==> src/rtl/mdr_demux_router.sv <==
// Registered 1-to-N_CH operand demultiplexer with per-channel valid/ready
// holding registers, broadcast, and a sticky out-of-range select flag.
module mdr_demux_router #(
  parameter int DW   = 32,
  parameter int N_CH = 4
) (
  input  logic                          clk,
  input  logic                          rst,
  input  logic [DW-1:0]                 in_data,
  input  logic [((N_CH <= 2) ? 1 : $clog2(N_CH))-1:0] in_sel,
  input  logic                          in_bcast,
  input  logic                          in_valid,
  output logic                          in_ready,
  output logic [N_CH*DW-1:0]            out_data,
  output logic [N_CH-1:0]               out_valid,
  input  logic [N_CH-1:0]               out_ready,
  output logic                          sel_err,
  input  logic                          sel_err_clr
);

  localparam int SW = (N_CH <= 2) ? 1 : $clog2(N_CH);

  logic [N_CH*DW-1:0] data_q, data_d;
  logic [N_CH-1:0]    valid_q, valid_d;
  logic               sel_err_q, sel_err_d;

  logic [N_CH-1:0]    free;
  logic [N_CH-1:0]    load;
  logic               sel_hit;
  logic               sel_free;
  logic               accept;

  always_comb begin
    free     = ~valid_q | out_ready;
    sel_hit  = 1'b0;
    sel_free = 1'b0;
    load     = '0;
    data_d   = data_q;
    valid_d  = valid_q;
    in_ready = 1'b0;

    for (int k = 0; k < N_CH; k++) begin
      if (in_sel == SW'(k)) begin
        sel_hit  = 1'b1;
        sel_free = free[k];
      end
    end

    // Out-of-range unicast is always accepted so a bad select never stalls the source.
    if (rst)           in_ready = 1'b0;
    else if (in_bcast) in_ready = &free;
    else if (sel_hit)  in_ready = sel_free;
    else               in_ready = 1'b1;

    accept = in_valid & in_ready;

    for (int k = 0; k < N_CH; k++) begin
      load[k] = accept & (in_bcast | (sel_hit & (in_sel == SW'(k))));
      if (load[k]) begin
        data_d[k*DW +: DW] = in_data;
        valid_d[k]         = 1'b1;
      end else if (out_ready[k]) begin
        valid_d[k] = 1'b0;
      end
    end

    sel_err_d = (accept & ~in_bcast & ~sel_hit) | (sel_err_q & ~sel_err_clr);
  end

  always_ff @(posedge clk) begin
    if (rst) begin
      data_q    <= '0;
      valid_q   <= '0;
      sel_err_q <= 1'b0;
    end else begin
      data_q    <= data_d;
      valid_q   <= valid_d;
      sel_err_q <= sel_err_d;
    end
  end

  assign out_data  = data_q;
  assign out_valid = valid_q;
  assign sel_err   = sel_err_q;

endmodule

==> config.mk <==
export PLATFORM = asap7
export DESIGN_NAME = mdr_demux_router
export DESIGN_NICKNAME = d
export VERILOG_FILES = /design/src/rtl/mdr_demux_router.sv
export SDC_FILE = /design/constraint.sdc
export NUM_CORES = 1
export LEC_CHECK = 0
export BUFFER_PORTS_ARGS = -buffer_cell BUFx2_ASAP7_75t_R
export CAP_MARGIN = 0
export CORE_MARGIN = 3
export CORE_UTILIZATION = 59
export CORNER = BC
export CTS_BUF_LIST = BUFx4_ASAP7_75t_R BUFx8_ASAP7_75t_R
export DETAILED_ROUTE_END_ITERATION = 8
export PLACE_DENSITY = 0.89
export SLEW_MARGIN = 20
export SYNTH_ARGS = -nofsm -noshare
export SYNTH_HDL_FRONTEND = slang
export SYNTH_SLANG_ARGS = --single-unit
==> constraint.sdc <==
# times in ps, capacitances in fF
create_clock -name clk -period 370 [get_ports clk]
set_input_delay 74 -clock clk [delete_from_list [all_inputs] [get_ports clk]]
set_output_delay 74 -clock clk [all_outputs]
set_load 0.5 [all_outputs]
-- Word level (Yosys, flattened, before mapping)
Cells that the tools add are included.
- bits in registers: 133
- latch bits: 0
- RAM bits: 0
- bits in read-only memories: 0
- bits of input ports: 43
- logic and storage cells: 59
- memories: 0
- add/sub/neg operators: 0
- $mul: 0
- divide/modulo/power cells: 0
- $lt $le $gt $ge: 0
- equality and inequality tests: 3
- shift operators: 0
- multiplexer cells: 19
- bitwise logic cells: 22
- reductions and logical operators: 6
- operators by type and width (operator ; count):
    1-bit two-way mux ; 19
    1-bit bitwise AND ; 12
    2-bit nonzero test ; 4
    1-bit OR ; 5
    2-bit == test (second input constant) ; 2
    4-bit inverter ; 1
    4-bit OR ; 1
    4-bit AND reduction ; 1
    1-bit inverter ; 3
    2-bit by 1-bit == test with 1-bit output (second input constant) ; 1
    2-bit logical NOT ; 1

-- Logic depth before layout (Yosys ltp)
- depth after elaboration: 13
- depth in mapped cells: 8
- mapped depth without buffers: 5

-- Least setup slack after synthesis
OpenSTA, ideal clock, no wires.
- kind: input to output
- from: in out_ready[2]
- to: out in_ready
- arrival: 197.3 ps
- setup slack: 98.7 ps
- cell stages on the path: 6
- buffers on the path: 2
- path through: OR3x1 -> OA211x2 -> OR4x1 -> BUFx6f -> BUFx2 -> AND3x1
- longest elaborated chain between the ends: 6
- ends and longest elaborated chain (what ; line ; text):
    from (decl) ; 16 ; input logic [N_CH-1:0] out_ready,
    4-bit OR * ; 34 ; free = ~valid_q | out_ready;
    1-bit two-way mux (2 in series) ; 43 ; if (in_sel == SW'(k)) begin
    1-bit two-way mux ; 52 ; else if (sel_hit) in_ready = sel_free;
    1-bit two-way mux * ; 51 ; else if (in_bcast) in_ready = &free;
    1-bit two-way mux * ; 50 ; if (rst) in_ready = 1'b0;
    to (decl) ; 13 ; output logic in_ready,
Every way passes the cells marked *; elsewhere a longest branch is shown, timed or not.

-- Final worst setup path
- from: reg valid_q[2] (netlist: out_valid[2])
- to: out in_ready
- longest elaborated chain between the ends: 7
- ends and longest elaborated chain (what ; line ; text):
    from (decl) ; 24 ; logic [N_CH-1:0] valid_q, valid_d;
    from (signal assigned) ; 77 ; valid_q <= valid_d;
    4-bit inverter * ; 34 ;
    4-bit OR * ; 34 ;
    1-bit two-way mux (2 in series) ; 43 ;
    1-bit two-way mux ; 52 ;
    1-bit two-way mux * ; 51 ;
    1-bit two-way mux * ; 50 ;
Marks and branches as above.

==> results.yml <==
setup_path:
  crit_chain: "OR3x1 -> OA211x2 -> OR4x2 -> AND3x1 -> BUFx2"
  r2r-start: "out_valid[2]"
  rr_worst_depth: 6
  worst_setup_path_start_kind: "register"
  cp.required_ps: 296
  rrSetupSlack_ps: 113
  end_kind: "primary output"
  reg2reg_to: "out_data[22]"
  path_max_fanout: 7
  crit_type: "register to primary output"
  critPathMaxStageDelay_ps: 46
  crit_slowest_cell: "DFFHQNx1"
  critical_path_arrival_ps: 226
drt:
  num_vias: 6345
  antenna_left: 0
  vias_per_cell: 7.40
  wl_m3_um: 970
  wl_m2_um: 681
  dr.pass1.iters: 4
  drcViolationCount: 0
  m4_length_um: 381
  wl_per_cell_um: 2.53
  drt_wl_total_um: 2170
  drt_iter0_drc: 245
cells_and_area:
  n_antenna_cell: 0
  nNetsFinal: 806
  final_area_um2: 94.5
  synthToLayoutAreaGrowth_pct: 19.5
  drive_gt1_share_pct: 46.0
timing:
  drv_slew: 0
  finalClockSkew_ps: 3.90
  hold_viol: 0
  layout_worst_path_cycle_share_pct: 81.1
  tns_ps: 0
  slew_headroom_pct: 41.7
  rsz0062_at_grt: "no"
  setup_viol: 0
  period_minus_slack_ps: 300
  fmax_mhz: 3330
  tightest_slew_ps: 186
floorplanning:
  boundaryPins: 177
  dieArea_um2: 309
  die_x_um: 17.6
  start_util_pct: 62.1
  dieHeight_um: 17.6
  core_area_um2: 127
  rows: 41
global_route:
  grtUsageTotal_pct: 8.25
  grt_pass1_wl_um: 3180
  grt_pass1_vias: 5751
  grt_overflow: 0
  grt_max_degree: 129
clock_network:
  clock_path_buffers: 2
  post_cts_resized: 0
  cts_tree: "built"
  hold_buffers: 0
  cts_buffers: 17
  cts_post_setup_buffers_inserted: 0
  clk_pin_slew_ps: 12
  clock_latency_ps: 57
  htreeDepth: 4
  cts.sinks: 133
  root_buffer: "BUFx4"
job:
  cap_violations: 0
power_and_ir_drop:
  pwr-share-clk_pct: 33.0
  powerDensity_nw_per_um2: 14500
  power_frac_seq_pct: 45.8
  p_sw_share_pct: 26.9
  finalPower_mw: 1.37
  p_sw_mw: 0.367
  vdd_drop_max_uv: 5390
  p_leak_nw: 56.3
  p_int_mw: 1.00
  p_comb_share_pct: 21.2
hold_path:
  min_from: "rst"
  min_to: "out_valid[1]"
  hold_path_class: "primary input to register"
  hold_depth: 2
logic_synthesis:
  yosys_warnings: 1
  avgSynthCellArea_um2: 0.129
  yosys.area.top_type: "DFFHQNx1"
  postSynthNetCount: 656
  synth_cell_types: 20
  synthCells: 613
  synth_area_um2: 79.1
  ys_ff_latch: 133
  yosysSeqAreaShare_pct: 49.1
  synthTopCellsByArea: "DFFHQNx1 49%, OA211x2 19%, AO21x1 14%"
  synth_top_area_share_pct: 49.1
placed_design:
  dp_hpwl_um: 1590
  placed_area_um2: 90.4
  gp_congestion: 0.555
  portBuffers: 176
status:
  status: "finished clean"
cell type report:
cell class	count	area [um2]
fill	653	32.9
tap	82	2.39
clock buffer	18	3.08
sequential	133	38.8
multi-input combinational	287	29.3
clock inverter	14	1.04
timing repair buffer	187	13.9
inverter	137	6.01
state kept, by name, indices dropped and copies added, names as in the netlist:
signal     count
out_valid      4
out_data     128
sel_err        1
how the worst max path moves through the flow:
stage / start / end / slack (ps) / depth (start not counted)
3_3_place_gp: in_sel[0] / out_data[26] / 75 / 7
5_1_grt: out_valid[2] / in_ready / 63 / 5
6_report: out_valid[2] / in_ready / 70 / 5
4_1_cts: out_valid[2] / in_ready / 69 / 5
3_5_place_dp: in_sel[0] / out_data[26] / 73 / 7
2_1_floorplan: out_ready[2] / in_ready / 99 / 6
power by group through the flow:
stage	registers, mW	logic (mW)	clock network [mW]
4_1_cts	0.627	0.292	0.453
3_3_place_gp	0.642	0.286	0
2_1_floorplan	0.641	0.205	0
5_1_grt	0.628	0.305	0.469
3_5_place_dp	0.642	0.290	0
6_report	0.626	0.290	0.452
per-layer routing:
metal  share of wire (%)  GRT usage, %
M5                   6.3          3.20
M7                     0             0
M6                     0             0
M2                    31          15.7
M4                    18          6.16
M3                    45          15.6
worst max-delay path: cells and delay by family, from the launching register on:
kind	cells	cell delay (ps)
simple gates	3	83
flops	1	45
compound gates	1	25
buf+inv	1	13
placed cells by master, fill, tap and decap left out, drive strengths merged:
| cell type | n |
|---|---|
| AND2 | 1 |
| AND3 | 6 |
| AO21 | 130 |
| AOI21 | 5 |
| BUF | 205 |
| DFFHQN | 133 |
| INV | 151 |
| NAND2 | 4 |
| NOR2 | 1 |
| OA21 | 1 |
| OA211 | 129 |
| OAI21 | 1 |
| OAI22 | 2 |
| OR2 | 4 |
| OR3 | 2 |
| OR4 | 1 |
per-stage QoR:
| stage | cells | util [%] | hold WS (ps) | setup slack [ps] |
|---|---|---|---|---|
| after floorplan | 613 | - | 40.2 | 98.7 |
| after global placement | 826 | 71.0 | 41.1 | 75.5 |
| after detailed placement | 826 | 71.0 | 41.0 | 72.5 |
| after CTS | 858 | 74.2 | 28.8 | 68.9 |
| after global routing | 858 | 74.2 | 26.7 | 62.6 |
| final | 858 | 74.2 | 30.0 | 70.1 |
Yosys cell counts, drive strengths merged:
| cell | count |
|---|---|
| DFFHQN | 133 |
| INV | 137 |
| OA21 | 1 |
| OAI22 | 2 |
| OR4 | 1 |
| AND2 | 1 |
| AOI21 | 5 |
| OA211 | 129 |
| AND3 | 6 |
| BUF | 56 |
| NAND2 | 4 |
| NOR2 | 1 |
| AO21 | 130 |
| OAI21 | 1 |
| OR2 | 4 |
| OR3 | 2 |
cell families (layout without fill, tap and decap cells):
logic type | after synthesis | in the layout | share of synthesized area (%)
AO/OA/AOI/OAI | 268 | 268 | 34.8
buffers and inverters | 193 | 356 | 14.0
flip-flops | 133 | 133 | 49.1
AND/OR/NAND/NOR | 19 | 19 | 2.19
Power figures use the tool's default switching activity.
